===== src/rtl/led_pkg.sv =====
// Constants and types shared by the LED chaser and the PWM trail stage.
package led_pkg;

    localparam int LED_WIDTH    = 8;
    localparam int LED_PWM_BITS = 4;

    // Per-channel level action, resolved in priority order load > decay > hold.
    typedef enum logic [1:0] {
        ACT_HOLD  = 2'd0,
        ACT_LOAD  = 2'd1,
        ACT_DECAY = 2'd2
    } lvl_act_e;

    function automatic int lmax_of(input int pwm_bits);
        return (1 << pwm_bits) - 1;
    endfunction

endpackage


===== src/rtl/led_pwm_channel.sv =====
// One LED channel: brightness level with load/saturating decay and the PWM compare.
module led_pwm_channel
    import led_pkg::*;
#(
    parameter int PWM_BITS   = LED_PWM_BITS,
    parameter int DECAY_STEP = 2
) (
    input  logic                iCLK,
    input  logic                iRST,
    input  logic                load_i,
    input  logic                tick_i,
    input  logic [PWM_BITS-1:0] pwm_cnt_i,
    output logic                led_o,
    output logic                active_o
);

    localparam logic [PWM_BITS-1:0] LMAX = PWM_BITS'(lmax_of(PWM_BITS));
    localparam logic [PWM_BITS-1:0] STEP = PWM_BITS'(DECAY_STEP);

    lvl_act_e            act;
    logic [PWM_BITS-1:0] level_q, level_d;
    logic                led_q;

    always_comb begin
        // NOTE: every combinational output gets a default first so no path infers a latch.
        act     = ACT_HOLD;
        level_d = level_q;
        if (load_i)      act = ACT_LOAD;
        else if (tick_i) act = ACT_DECAY;

        case (act)
            ACT_LOAD:  level_d = LMAX;
            ACT_DECAY: level_d = (level_q < STEP) ? '0 : level_q - STEP;
            default:   level_d = level_q;
        endcase
    end

    // NOTE: state is updated with non-blocking assignments so all flops see pre-edge values.
    always_ff @(posedge iCLK or posedge iRST) begin
        if (iRST) begin
            level_q <= '0;
            led_q   <= 1'b0;
        end else begin
            level_q <= level_d;
            led_q   <= (level_q > pwm_cnt_i);
        end
    end

    assign led_o    = led_q;
    assign active_o = (level_q != '0);

endmodule


===== src/rtl/led_trail_pwm.sv =====
// Comet-tail PWM stage: synchronises the chaser pattern and fades each LED out stepwise.
module led_trail_pwm
    import led_pkg::*;
#(
    parameter int WIDTH      = LED_WIDTH,
    parameter int PWM_BITS   = LED_PWM_BITS,
    parameter int DECAY_DIV  = 131072,
    parameter int DECAY_STEP = 2
) (
    input  logic             iCLK,
    input  logic             iRST,
    input  logic [WIDTH-1:0] iPAT,
    output logic [WIDTH-1:0] oLED,
    output logic             oANY
);

    localparam logic [PWM_BITS-1:0] PWM_LAST = PWM_BITS'(lmax_of(PWM_BITS) - 1);
    localparam int                  PRE_W    = (DECAY_DIV > 1) ? $clog2(DECAY_DIV) : 1;
    localparam logic [PRE_W-1:0]    PRE_LAST = PRE_W'(DECAY_DIV - 1);

    logic [WIDTH-1:0]    s1_q, s2_q;
    logic [PWM_BITS-1:0] pwm_cnt_q, pwm_cnt_d;
    logic [PRE_W-1:0]    pre_q, pre_d;
    logic                tick;
    logic [WIDTH-1:0]    active;
    logic                any_q;

    assign tick      = (pre_q == PRE_LAST);
    assign pre_d     = tick ? '0 : pre_q + PRE_W'(1);
    assign pwm_cnt_d = (pwm_cnt_q == PWM_LAST) ? '0 : pwm_cnt_q + PWM_BITS'(1);

    // iPAT comes from the divided-clock chaser domain, so it is double-flopped before use.
    always_ff @(posedge iCLK or posedge iRST) begin
        if (iRST) begin
            s1_q      <= '0;
            s2_q      <= '0;
            pwm_cnt_q <= '0;
            pre_q     <= '0;
            any_q     <= 1'b0;
        end else begin
            s1_q      <= iPAT;
            s2_q      <= s1_q;
            pwm_cnt_q <= pwm_cnt_d;
            pre_q     <= pre_d;
            any_q     <= |active;
        end
    end

    for (genvar g = 0; g < WIDTH; g++) begin : g_ch
        led_pwm_channel #(
            .PWM_BITS   (PWM_BITS),
            .DECAY_STEP (DECAY_STEP)
        ) u_ch (
            .iCLK      (iCLK),
            .iRST      (iRST),
            .load_i    (s2_q[g]),
            .tick_i    (tick),
            .pwm_cnt_i (pwm_cnt_q),
            .led_o     (oLED[g]),
            .active_o  (active[g])
        );
    end

    assign oANY = any_q;

endmodule


===== config.mk =====
export PLATFORM = ihp-sg13g2
export DESIGN_NAME = led_trail_pwm
export DESIGN_NICKNAME = d
export VERILOG_FILES = /design/src/rtl/led_pkg.sv /design/src/rtl/led_pwm_channel.sv /design/src/rtl/led_trail_pwm.sv
export SDC_FILE = /design/constraint.sdc
export NUM_CORES = 1
export LEC_CHECK = 0
export ABC_AREA = 1
export BUFFER_PORTS_ARGS = -buffer_cell sg13g2_buf_2
export CORE_MARGIN = 20
export CORE_UTILIZATION = 27
export CTS_CLUSTER_DIAMETER = 30
export DETAILED_ROUTE_END_ITERATION = 10
export PLACE_DENSITY = 0.53
export SYNTH_ARGS = -nofsm -noshare
export SYNTH_HDL_FRONTEND = slang
export SYNTH_SLANG_ARGS = --single-unit
export TNS_END_PERCENT = 10

===== constraint.sdc =====
create_clock -name iCLK -period 2.56 [get_ports iCLK]
set_input_delay 0.512 -clock iCLK [delete_from_list [all_inputs] [get_ports iCLK]]
set_output_delay 0.512 -clock iCLK [all_outputs]
set_load 0.01 [all_outputs]

===== ihp-sg13g2_excerpts/config.mk =====
# From ihp-sg13g2/config.mk (excerpt)
# A value set with ?= is a default, which the design's own settings replace.
export DONT_USE_CELLS += \
sg13g2_lgcp_1 \
sg13g2_sighold \
sg13g2_slgcp_1 \
sg13g2_dfrbp_2
export MIN_ROUTING_LAYER    ?= Metal2
export MAX_ROUTING_LAYER    ?= Metal5

===== ihp-sg13g2_excerpts/tech.lef =====
# From ihp-sg13g2/lef/sg13g2_tech.lef (excerpt)
LAYER Metal1
  TYPE ROUTING ;
  DIRECTION HORIZONTAL ;
  PITCH 0.42 ;
  WIDTH 0.16 ;
END Metal1
LAYER Metal2
  TYPE ROUTING ;
  DIRECTION VERTICAL ;
  PITCH 0.48 ;
  WIDTH 0.20 ;
END Metal2
LAYER Metal3
  TYPE ROUTING ;
  DIRECTION HORIZONTAL ;
  PITCH 0.42 ;
  WIDTH 0.20 ;
END Metal3
LAYER Metal4
  TYPE ROUTING ;
  DIRECTION VERTICAL ;
  PITCH 0.48 ;
  WIDTH 0.20 ;
END Metal4
LAYER Metal5
  TYPE ROUTING ;
  DIRECTION HORIZONTAL ;
  PITCH 0.42 ;
  WIDTH 0.20 ;
END Metal5
# From ihp-sg13g2/lef/sg13g2_stdcell.lef (excerpt)
SITE CoreSite
  CLASS CORE ;
  SIZE 0.48 BY 3.78 ;
END CoreSite

===== ihp-sg13g2_excerpts/setRC.tcl =====
# From ihp-sg13g2/setRC.tcl (excerpt)
# kohm/um and pF/um, for estimates until the routed wires are extracted.
set_layer_rc -layer Metal2 -resistance 2.53519E-03 -capacitance 1.69121E-04
set_layer_rc -layer Metal3 -resistance 1.54329E-03 -capacitance 1.82832E-04
set_layer_rc -layer Metal4 -resistance 6.31424E-04 -capacitance 1.66454E-04
set_layer_rc -layer Metal5 -resistance 6.84051E-04 -capacitance 8.57431E-05
set_wire_rc -signal -resistance 2.07259E-03 -capacitance 1.73072E-04
set_wire_rc -clock -resistance 2.48603E-03 -capacitance 1.44812E-04

===== ihp-sg13g2_excerpts/cells.lib =====
/* An excerpt, not the whole library; the values are those that the flow read. Cells: for some kinds
   of gate, the type with the most instances after synthesis of run 1. Some cells of the worst setup
   path after synthesis of run 1 are included. Delay tables are given for some arcs of that path.
   The other tables are samples, cut to their first index points. Everything else is left out. */
/* ihp-sg13g2/lib/sg13g2_stdcell_typ_1p20V_25C.lib */
library (sg13g2_stdcell_typ_1p20V_25C) {
  delay_model : table_lookup;
  capacitive_load_unit (1,pf);
  leakage_power_unit : "1pW";
  time_unit : "1ns";
  voltage_unit : "1V";
  input_threshold_pct_fall : 50;
  input_threshold_pct_rise : 50;
  nom_temperature : 25;
  nom_voltage : 1.2;
  output_threshold_pct_fall : 50;
  output_threshold_pct_rise : 50;
  slew_lower_threshold_pct_fall : 20;
  slew_lower_threshold_pct_rise : 20;
  slew_upper_threshold_pct_fall : 80;
  slew_upper_threshold_pct_rise : 80;
  operating_conditions (sg13g2_stdcell_typ_1p20V_25C) {
    process : 1;
    temperature : 25;
    voltage : 1.2;
  }
  power_lut_template (POWER_7x7ds1) {
    variable_1 : input_transition_time;
    variable_2 : total_output_net_capacitance;
  }
  lu_table_template (TIMING_DELAY_7x7ds1) {
    variable_1 : input_net_transition;
    variable_2 : total_output_net_capacitance;
  }
  power_lut_template (passive_POWER_7x1ds1) {
    variable_1 : input_transition_time;
  }
  cell (sg13g2_buf_4) {
    area : 14.5152;
    pin (X) {
      direction : "output";
      function : "A";
      timing () {
        related_pin : "A";
        timing_sense : positive_unate;
        timing_type : combinational;
        cell_fall (TIMING_DELAY_7x7ds1) {
          index_1 ("0.0186, 0.0966, 0.174, 0.3294, 0.6408, 1.263, 2.5074");
          index_2 ("0.001, 0.0936, 0.156, 0.2592, 0.432, 0.72, 1.2");
          values ( \
            "0.0624446, 0.126646, 0.162059, 0.219971, 0.3164, 0.47678, 0.744084", \
            "0.0998451, 0.165055, 0.200625, 0.258456, 0.354944, 0.515315, 0.782426", \
            "0.124525, 0.191821, 0.227359, 0.285247, 0.381483, 0.541902, 0.809068", \
            "0.159644, 0.231784, 0.267445, 0.325087, 0.421314, 0.581694, 0.848629", \
            "0.206049, 0.287523, 0.324136, 0.381138, 0.476863, 0.636349, 0.903047", \
            "0.260422, 0.356317, 0.393672, 0.451581, 0.546171, 0.704788, 0.970741", \
            "0.316414, 0.433542, 0.476436, 0.536923, 0.632485, 0.792146, 1.05667" \
          );
        }
      }
    }
    pin (A) {
      direction : "input";
      capacitance : 0.00370215;
      rise_capacitance : 0.0038592;
      fall_capacitance : 0.00354511;
    }
  }
  cell (sg13g2_dfrbpq_1) {
    area : 48.9888;
    cell_leakage_power : 510.516;
    pin (Q) {
      direction : "output";
      function : "IQ";
    }
    pin (CLK) {
      direction : "input";
      capacitance : 0.00276968;
      rise_capacitance : 0.00296935;
      fall_capacitance : 0.00253673;
      internal_power () {
        rise_power (passive_POWER_7x1ds1) {
          index_1 ("0.0186, 0.0966");
          values ( \
            "0.0110468, 0.0106605" \
          );
        }
      }
    }
    pin (D) {
      direction : "input";
      capacitance : 0.00141962;
      rise_capacitance : 0.00140953;
      fall_capacitance : 0.00142972;
    }
    pin (RESET_B) {
      direction : "input";
      capacitance : 0.00508666;
      rise_capacitance : 0.00509659;
      fall_capacitance : 0.00507838;
    }
    ff (IQ,IQN) {
      clear : "RESET_B'";
      clocked_on : "CLK";
      next_state : "D";
    }
  }
  cell (sg13g2_inv_1) {
    area : 5.4432;
    cell_leakage_power : 63.0032;
    pin (Y) {
      direction : "output";
      function : "!(A)";
    }
    pin (A) {
      direction : "input";
      capacitance : 0.00286745;
      rise_capacitance : 0.0029192;
      fall_capacitance : 0.00281571;
    }
  }
  cell (sg13g2_nor2_1) {
    area : 7.2576;
    cell_leakage_power : 82.9235;
    pin (Y) {
      direction : "output";
      function : "!(A+B)";
      internal_power () {
        related_pin : "B";
        rise_power (POWER_7x7ds1) {
          index_1 ("0.0186, 0.0966");
          index_2 ("0.001, 0.0234");
          values ( \
            "0.00214703, 0.00254861", \
            "0.00206685, 0.00230515" \
          );
        }
      }
    }
    pin (A) {
      direction : "input";
      capacitance : 0.00304068;
      rise_capacitance : 0.00301218;
      fall_capacitance : 0.00306918;
    }
    pin (B) {
      direction : "input";
      capacitance : 0.00291906;
      rise_capacitance : 0.00299277;
      fall_capacitance : 0.00284534;
    }
  }
  cell (sg13g2_nor3_2) {
    area : 16.3296;
    pin (Y) {
      direction : "output";
      function : "!(A+B+C)";
      timing () {
        related_pin : "C";
        timing_sense : negative_unate;
        timing_type : combinational;
        cell_rise (TIMING_DELAY_7x7ds1) {
          index_1 ("0.0186, 0.0966, 0.174, 0.3294, 0.6408, 1.263, 2.5074");
          index_2 ("0.001, 0.0468, 0.078, 0.1296, 0.216, 0.36, 0.6");
          values ( \
            "0.0462979, 0.253526, 0.390759, 0.617562, 0.997037, 1.62928, 2.68308", \
            "0.0695274, 0.282839, 0.420789, 0.648393, 1.02916, 1.66096, 2.71514", \
            "0.0837911, 0.313448, 0.451341, 0.678827, 1.05892, 1.69223, 2.74592", \
            "0.103388, 0.372808, 0.514885, 0.74282, 1.1224, 1.75539, 2.80949", \
            "0.131708, 0.469908, 0.631673, 0.872589, 1.25616, 1.88833, 2.94145", \
            "0.171893, 0.606864, 0.806901, 1.08925, 1.50625, 2.1514, 3.20189", \
            "0.229713, 0.794729, 1.05377, 1.40776, 1.91268, 2.63493, 3.73142" \
          );
        }
      }
    }
    pin (A) {
      direction : "input";
      capacitance : 0.00575969;
      rise_capacitance : 0.00569391;
      fall_capacitance : 0.00582547;
    }
    pin (B) {
      direction : "input";
      capacitance : 0.0057518;
      rise_capacitance : 0.00575015;
      fall_capacitance : 0.00575344;
    }
    pin (C) {
      direction : "input";
      capacitance : 0.00557185;
      rise_capacitance : 0.00574315;
      fall_capacitance : 0.00540054;
    }
  }
}

Cells and area after synthesis of run 1, for the excerpt's cell types
{ "synth_cells_by_type": {"columns": ["lib_cell", "n", "total_area_um2"], "rows": [
  ["dfrbpq_1", 78, 3821.1],
  ["nor2_1", 65, 471.7],
  ["inv_1", 51, 277.6],
  ["nor3_2", 19, 310.3],
  ["buf_4", 1, 14.5],
  ["types not in the excerpt (16)", 160, 1599.4],
  ["total", 374, 6494.6]
]} }

Slew, load and delay along the worst setup path after synthesis of run 1
OpenSTA, ideal clock, no wires.
{ "synth_path_start": {"kind": "register to register", "launch_clock_arrival_ns": 0.0000} }
{ "synth_arcs": {"columns": ["lib_cell", "arc", "edges", "input_transition_ns", "fanout", "output_load_pF", "arc_delay_ns", "t_out_ns"], "rows": [
  ["dfrbpq_1", "CLK->Q", "rise->rise", 0.0000, 3, 0.0141, 0.1854, 0.1854],
  ["nand2_2", "B->Y", "rise->fall", 0.0674, 3, 0.0136, 0.0782, 0.2636],
  ["nor3_2", "C->Y", "fall->rise", 0.0582, 5, 0.0170, 0.1317, 0.3952],
  ["nand4_1", "A->Y", "rise->fall", 0.1450, 3, 0.0136, 0.2050, 0.6002],
  ["nor3_2", "C->Y", "fall->rise", 0.1943, 5, 0.0170, 0.1685, 0.7687],
  ["nand4_1", "A->Y", "rise->fall", 0.1621, 3, 0.0136, 0.2109, 0.9796],
  ["nor3_2", "C->Y", "fall->rise", 0.1966, 5, 0.0170, 0.1690, 1.1485],
  ["nand4_1", "A->Y", "rise->fall", 0.1625, 1, 0.0036, 0.1216, 1.2701],
  ["buf_4", "A->X", "fall->fall", 0.0988, 5, 0.0393, 0.1276, 1.3976],
  ["buf_8", "A->X", "fall->fall", 0.0463, 10, 0.0540, 0.0950, 1.4926],
  ["nor3_2", "C->Y", "fall->rise", 0.0363, 1, 0.0058, 0.0732, 1.5659],
  ["nor2_2", "A->Y", "rise->fall", 0.0759, 1, 0.0014, 0.0429, 1.6088]
]} }
{ "synth_capture": {"t_arrival_ns": 1.6088, "t_required_ns": 2.4406, "setup_slack_ns": 0.8318} }

==> impl_metrics.yaml, run 1 <==
run_status:
  status: "complete, but fails checks"
  violations: "fanout limit"
setup_path:
  crit_path_start_kind: "flop"
  worstPathRequired_ns: 2.73
  worstPathMaxFanout: 8
  endpoint_kind: "flop"
  worstPathArrival_ns: 2.38
  crit_type: "reg2reg"
min_path:
  hold_class: "reg2reg"
global_route:
  grt_pass1_wl_um: 15900
  grt.total_usage_pct: 3.62
  grt_max_degree: 17
  grt_pass1_vias: 2677
  gr-total-overflow: 0
  antenna_found_initial: 0
timing:
  max_freq_mhz: 454
  worst_slew_pin_slew_ns: 0.276
  clock_skew_ns: 0.00844
  hold_violations: 0
  fin_crit_ns: 2.20
  fanout_violations: 1
  tns_ns: 0
  relSlewSlack_pct: 89.0
  finalCritPeriodShare_pct: 86.1
  slew_viol_final: 0
  finalSetupViolations: 0
  rsz0062_at_grt: "false"
drt:
  vias: 2548
  ant_nets: 0
  drt-initial-drc-count: 70
  via_per_inst: 6.07
  drcViolationCount: 0
  wl_per_cell_um: 23.3
  wirelength_um: 9780
  drt_pass1_iterations: 4
yosys:
  avgSynthCellArea_um2: 17.4
  synth_top_area_share_pct: 58.8
  ys_warn_count: 1
  syn_nets: 384
  synthCells: 374
  yosysSeqAreaShare_pct: 58.8
  synth.distinct_cells: 21
  synth_top_area_cell: "dfrbpq_1"
  synth_area_leaders: "dfrbpq_1, nor2_1, nor3_2"
  synth_most_common_cell: "dfrbpq_1"
  yosys_most_used_dff: "dfrbpq_1"
  synth-seq-cells: 78
  mappedNetlistArea_um2: 6500
  synth_common_cells: "dfrbpq_1, nor2_1, inv_1, a22oi_1, nand2_1"
finish:
  layout-drive-gt1-share_pct: 17.9
  seq_area_um2: 3820
  instances_no_fill: 420
  fin_nets: 430
  area_delta_synth_final_pct: 14.3
  fillers: 1504
  diodes: 0
  multi_input_area_um2: 2210
clock_network:
  cts-root-buf: "buf_8"
  cts_setup_buffers: 0
  path_clk_slew_ns: 0.03
  clock_latency_ns: 0.29
  hold_buffers: 0
  numCtsBuffers: 17
  clock-sinks: 78
  cts_tree: "done"
  cts.path.max_buffers: 2
  htree_levels: 4
  cts_resized: 0
placed_design:
  portBuffers: 18
  placed_cells_incl_taps: 401
  hpwl_um: 7050
  gp_congestion: 0.477
floorplanning:
  core_um2: 23400
  num_rows: 40
  die_w_um: 195
  tapCellCount: 0
  start_util_pct: 27.8
  die_area_um2: 38100
  io_pins: 19
  die_h_um: 195
flow_run:
  drv_cap: 0
power_and_ir_drop:
  ir_worst_vdd_mv: 2.81
  powerDensity_nw_per_um2: 393
  leakage_nw: 1050
critical path, stage by stage, from the launching register on:
cell	delay, ns
dfrbpq_1	0.21
nand2_2	0.09
nor3_2	0.15
nand4_1	0.24
nor3_2	0.20
nand4_1	0.24
nor3_2	0.20
nand4_1	0.29
buf_4	0.19
buf_2	0.14
nor2_2	0.08
a21oi_1	0.06
cells in the final DEF, fill, tap and decap left out, drive strengths merged:
cell	n
nor2	76
a21oi	21
nor4	3
nand2	29
xor2	4
nand3	5
buf	59
nor3	23
o21ai	21
a22oi	24
dfrbpq	78
nor2b	14
nand4	4
xnor2	6
inv	53
where the power goes:
group	switching [mW]	internal (mW)
Sequential	0.00827	1.55
Combinational	0.0203	0.00872
Clock	0.390	0.936
sequential cells by signal, summed over array words and instances (netlist names):
signal / cells
g_ch.u_ch.level_q: 32
pre_q: 17
g_ch.u_ch.led_o: 8
s1_q: 8
s2_q: 8
pwm_cnt_q: 4
oANY: 1
final cells by class:
type                            count  share of cell area (%)
Sequential cell                    78                    51.5
Multi-Input combinational cell    230                    29.8
Clock buffer                       17                    10.1
Timing Repair Buffer               42                    4.77
Inverter                           51                    3.74
Clock inverter                      2                   0.147
logic make-up (layout without fill, tap and decap cells):
| family | Yosys count | in the layout | share of synthesized area (%) |
|---|---|---|---|
| xor gates and xnor gates | 10 | 10 | 2.23 |
| and+or+nand+nor | 154 | 154 | 21.9 |
| buffers and inverters | 66 | 112 | 7.15 |
| DFF | 78 | 78 | 58.8 |
| AOI/OAI and AO/OA | 66 | 66 | 9.88 |
stage by stage:
step	hold slack, ns	worst slack, ns	cell area (um2)	utilization [%]	total power [mW]
CTS	0.192	0.360	7420	31.8	2.94
global placement	0.185	0.445	6660	28.5	1.60
floorplan	0.184	0.486	6500	-	1.59
global route	0.196	0.111	7420	31.8	2.99
finish	0.192	0.357	7420	31.8	2.92
detailed placement	0.184	0.359	6660	28.5	1.60
per-layer routing:
| layer | global-route usage, % | vias up | wire length [um] |
|---|---|---|---|
| Metal5 | 0 | - | 0 |
| Metal2 | 8.57 | 1134 | 5220 |
| Metal3 | 6.14 | 35 | 4420 |
| Metal1 | - | 1379 | - |
| Metal4 | 0.0232 | 0 | 140 |
path summary, 6_finish.rpt:
check | from | depth (start not counted) | end | slack [ns]
hold reg to reg | s1_q[0] | 0 | s2_q[0] | 0.19
hold / removal | s1_q[0] | 0 | s2_q[0] | 0.19
min in group asynchronous | iRST | 2 | g_ch[7].u_ch.level_q[3] | 0.58
setup / recovery | pre_q[0] | 11 | g_ch[3].u_ch.level_q[3] | 0.36
max in group asynchronous | iRST | 4 | g_ch[2].u_ch.level_q[3] | 1.43
setup reg to reg | pre_q[0] | 11 | g_ch[3].u_ch.level_q[3] | 0.36
No activity file was read; power rests on OpenSTA's default activity.
==> run 2, diff against run 1 <==
--- a/config.mk
+++ b/config.mk
@@ -6,12 +6,12 @@
 export NUM_CORES = 1
 export LEC_CHECK = 0
 export ABC_AREA = 1
-export BUFFER_PORTS_ARGS = -buffer_cell sg13g2_buf_2
 export CORE_MARGIN = 20
 export CORE_UTILIZATION = 27
 export CTS_CLUSTER_DIAMETER = 30
 export DETAILED_ROUTE_END_ITERATION = 10
-export PLACE_DENSITY = 0.53
+export DONT_BUFFER_PORTS = 1
+export PLACE_DENSITY = 0.52
 export SYNTH_ARGS = -nofsm -noshare
 export SYNTH_HDL_FRONTEND = slang
 export SYNTH_SLANG_ARGS = --single-unit
==> impl_metrics.yaml, run 2 (synthesis results as in run 1) <==
timing:
  timing.hold.ws_ns: 0.190
  tns_ns: 0
  hold_violations: 0
  fin_crit_ns: 2.15
  fin_ws_ns: 0.405
  fanout_violations: 1
  finalCritPeriodShare_pct: 84.2
  finalSetupViolations: 0
  rsz0062_at_grt: "false"
  relSlewSlack_pct: 89.7
  max_freq_mhz: 464
  slew_viol_final: 0
  clock_skew_ns: 0.0260
  worst_slew_pin_slew_ns: 0.258
min_path:
  min_to: "s2_q[6]"
  min_path_cells: 0
  worstHoldStart: "s1_q[6]"
  hold_class: "reg2reg"
setup_path:
  worstPathArrival_ns: 2.32
  r2r-end: "g_ch[4].u_ch.level_q[1]"
  slowest_stage: "nand4_1"
  path_cells: "nand2_2 -> nor3_2 -> nand4_1 -> nor3_2 -> nand4_1 -> nor3_2 -> nand4_1 -> buf_2 -> buf_4 -> nor3_2 -> nor2_1"
  endpoint_kind: "flop"
  cp_common_cell: "nor3_2"
  crit_type: "reg2reg"
  worstRegToRegCells: 11
  r2r_start: "pre_q[0]"
  worstPathRequired_ns: 2.72
  cp_slowest_stage_delay_ns: 0.26
  worstPathMaxFanout: 8
  crit_path_start_kind: "flop"
  crit_family: "simple AND/OR/NAND/NOR gates"
  r2r_slack_ns: 0.41
  critPathBufInv: 2
floorplanning:
  die_w_um: 195
  tapCellCount: 0
  num_rows: 40
  die_h_um: 195
  start_util_pct: 27.8
  die_area_um2: 38100
  io_pins: 19
  core_um2: 23400
power_and_ir_drop:
  leakage_nw: 1050
  finalPower_mw: 2.91
  p_sw_uw: 413
  p_int_mw: 2.49
  clockPowerShare_pct: 45.5
  powerDensity_nw_per_um2: 400
  ir_worst_vdd_mv: 6.72
  p_seq_share_pct: 53.7
  combinationalPowerShare_pct: 0.8
  swShare_pct: 14.2
drt:
  drcViolationCount: 0
  via_per_inst: 6.05
  drt-initial-drc-count: 114
  wl_per_cell_um: 23.8
  wl_metal4_um: 134
  top_layer_used: "Metal4"
  wl_metal2_um: 5170
  ant_nets: 0
  vias: 2432
  drt_pass1_iterations: 4
  wirelength_um: 9560
  dr_wl_metal3_um: 4260
clock_network:
  cts_tree: "done"
  clock-sinks: 78
  cts-root-buf: "buf_8"
  clock_latency_ns: 0.30
  cts_setup_buffers: 0
  numCtsBuffers: 17
  hold_buffers: 0
  cts_resized: 0
  cts.path.max_buffers: 2
  path_clk_slew_ns: 0.03
  htree_levels: 4
placed_design:
  dp_slack_ns: 0.369
  placed_cells_incl_taps: 383
  portBuffers: 0
  hpwl_um: 6970
  gp_congestion: 0.477
  place_area_um2: 6500
finish:
  diodes: 0
  regMostFlops: "g_ch.u_ch.level_q"
  area_delta_synth_final_pct: 11.8
  top_regs: "g_ch.u_ch.level_q (32), pre_q (17)"
  fin_nets: 412
  finalCoreUtilization_pct: 31.1
  final_cell_mix: "dfrbpq_1, nor2_1, inv_1, a22oi_1, nand2_1"
  stdcell_area_um2: 7260
  mostFrequentLayoutCell: "dfrbpq_1"
  instances_no_fill: 402
  layout-drive-gt1-share_pct: 14.2
  largest_reg_flops: 32
run_status:
  violations: "fanout limit"
  status: "complete, but fails checks"
flow_run:
  drv_cap: 0
global_route:
  grt_pass1_wl_um: 15300
  gr-total-overflow: 0
  antenna_found_initial: 0
  grt.total_usage_pct: 3.52
  grt_max_degree: 17
  grt_pass1_vias: 2517
-- run 2: cell count changes in the layout (fill, tap and decap cells not counted) --
cell	delta
buf_2	-18
-- run 2: final cells by class --
class,count,area (um2)
flip-flops and latches,78,3820
clock buffers,17,749
inverters,51,278
fillers,1511,16100
repair buffers,24,191
multi-input cells,230,2210
clock inverters,2,10.9
-- run 2: how the worst max path moves through the flow --
stage | start | to | slack [ns] | cells after the start
detailed placement | pre_q[0] | g_ch[0].u_ch.level_q[0] | 0.37 | 11
floorplan | iRST | g_ch[0].u_ch.led_o | 0.49 | 1
global placement | pre_q[0] | g_ch[0].u_ch.level_q[2] | 0.51 | 12
finish | pre_q[0] | g_ch[4].u_ch.level_q[1] | 0.41 | 11
CTS | pre_q[0] | g_ch[4].u_ch.level_q[1] | 0.37 | 11
global route | pre_q[0] | g_ch[4].u_ch.level_q[1] | 0.09 | 11
-- run 2: layer usage --
metal   up-vias  global-route usage, %
Metal1     1331                      -
Metal3       26                   5.89
Metal4        0                      0
Metal2     1075                   8.48
Metal5        -                      0
-- run 2: power by group through the flow --
stage                     clock network (mW)  logic, mW  registers (mW)
final                                   1.32     0.0247            1.56
after global routing                    1.40     0.0283            1.56
after CTS                               1.35     0.0261            1.56
after detailed placement                   0     0.0258            1.57
after global placement                     0     0.0257            1.57
after floorplan                            0     0.0159            1.57
==> run 3, diff against run 2 <==
==> constraint.sdc (replaced) <==
create_clock -name iCLK -period 2.04 [get_ports iCLK]
set_input_delay 0.408 -clock iCLK [delete_from_list [all_inputs] [get_ports iCLK]]
set_output_delay 0.408 -clock iCLK [all_outputs]
set_load 0.01 [all_outputs]
==> impl_metrics.yaml, run 3 (synthesis results as in run 1) <==
timing:
  clock_skew_ns: 0.0146
  hold_violations: 0
  relSlewSlack_pct: 91.0
  max_freq_mhz: 544
  slew_viol_final: 0
  worst_slew_pin_slew_ns: 0.227
  fanout_violations: 1
  tns_ns: 0
  finalSetupViolations: 0
  finalCritPeriodShare_pct: 90.2
  fin_crit_ns: 1.84
  rsz0062_at_grt: "false"
drt:
  via_per_inst: 6.06
  drcViolationCount: 0
  wl_metal4_um: 88
  vias: 2455
  dr_wl_metal3_um: 4280
  drt_pass1_iterations: 4
  drt-initial-drc-count: 98
  wirelength_um: 9740
  wl_per_cell_um: 24.0
  ant_nets: 0
  wl_metal2_um: 5380
floorplanning:
  start_util_pct: 27.8
  die_w_um: 195
  core_um2: 23400
  tapCellCount: 0
  die_area_um2: 38100
  die_h_um: 195
  io_pins: 19
  num_rows: 40
finish:
  layout-drive-gt1-share_pct: 14.6
  diodes: 0
  area_delta_synth_final_pct: 12.0
  finalCoreUtilization_pct: 31.1
  fin_nets: 415
  mostFrequentLayoutCell: "dfrbpq_1"
  final_cell_mix: "dfrbpq_1, nor2_1, inv_1, a22oi_1"
  fillers: 1528
  top_regs: "g_ch.u_ch.level_q (32), pre_q (17)"
  regMostFlops: "g_ch.u_ch.level_q"
  largest_reg_flops: 32
power_and_ir_drop:
  ir_worst_vdd_mv: 2.87
  leakage_nw: 1050
  powerDensity_nw_per_um2: 500
clock_network:
  path_clk_slew_ns: 0.03
  clock_latency_ns: 0.30
  cts-root-buf: "buf_8"
  cts.path.max_buffers: 2
  htree_levels: 4
  numCtsBuffers: 17
  cts_tree: "done"
  clock-sinks: 78
global_route:
  grt_pass1_vias: 2571
  grt.total_usage_pct: 3.58
  antenna_found_initial: 0
  grt_max_degree: 17
  grt_pass1_wl_um: 15800
  gr-total-overflow: 0
run_status:
  status: "complete, but fails checks"
  violations: "fanout limit"
setup_path:
  crit_path_start_kind: "flop"
  crit_type: "reg2reg"
  worstPathArrival_ns: 2.01
  worstPathMaxFanout: 8
  worstPathRequired_ns: 2.21
  endpoint_kind: "flop"
placed_design:
  gp_congestion: 0.476
  portBuffers: 0
  hpwl_um: 7160
flow_run:
  drv_cap: 0
min_path:
  hold_class: "in2reg"
[run 3: changes by cell type in the layout (fill, tap and decap cells not counted), sizes merged]
cell  change
buf       +3
[run 3: power breakdown]
group          internal [mW]  switching, mW
sequential              1.95         0.0102
clock                   1.17          0.475
combinational        0.00662         0.0242
[run 3: final timing paths]
| check | end | slack (ns) | cells past startpoint | start |
|---|---|---|---|---|
| min in group asynchronous | g_ch[5].u_ch.level_q[1] | 0.36 | 1 | iRST |
| setup / recovery | g_ch[3].u_ch.level_q[3] | 0.20 | 11 | pre_q[0] |
| hold / removal | s1_q[4] | 0.14 | 0 | iPAT[4] |
| max in group asynchronous | s1_q[1] | 1.17 | 3 | iRST |
| hold reg to reg | s2_q[2] | 0.19 | 0 | s1_q[2] |
| setup reg to reg | g_ch[3].u_ch.level_q[3] | 0.20 | 11 | pre_q[0] |
[run 3: layout make-up]
class,instances,area [um2],share of cell area [%]
flip-flops and latches,78,3820,52.5
multi-input cells,230,2210,30.4
clock buffers,17,749,10.3
inverters,51,278,3.82
repair buffers,27,205,2.82
clock inverters,2,10.9,0.150
[run 3: worst max-delay path: stages, from the launching register on]
cell      delay, ns
dfrbpq_1       0.20
nand2_2        0.09
nor3_2         0.16
nand4_1        0.22
nor3_2         0.13
nand4_1        0.22
nor3_2         0.12
nand4_1        0.11
buf_2          0.15
buf_2          0.16
nor2_2         0.08
a21oi_1        0.07
[run 3: what timing repair did]
action | 4_1_cts | 5_1_grt
endpoints found under the setup margin | 0 | 27
hold buffers | 0 | 0
resized for setup | 0 | 0
setup buffers | 0 | 1
[run 3: layer usage]
metal	part of all wire [%]	vias to the layer above	track usage [%]
Metal1	-	1343	-
Metal2	55	1088	8.72
Metal3	44	24	5.92
Metal4	0.90	0	0
Metal5	0	-	0
[run 3: metrics by stage]
stage	std cells	total power, mW	instance area, um2	setup WS (ns)	hold slack (ns)
floorplan	374	1.99	6500	0.0696	0.184
global placement	385	2.00	6510	0.268	0.184
detailed placement	385	2.00	6510	0.162	0.184
CTS	404	3.67	7270	0.141	0.119
global route	405	3.73	7270	0.0105	0.0972
finish	405	3.64	7270	0.200	0.139
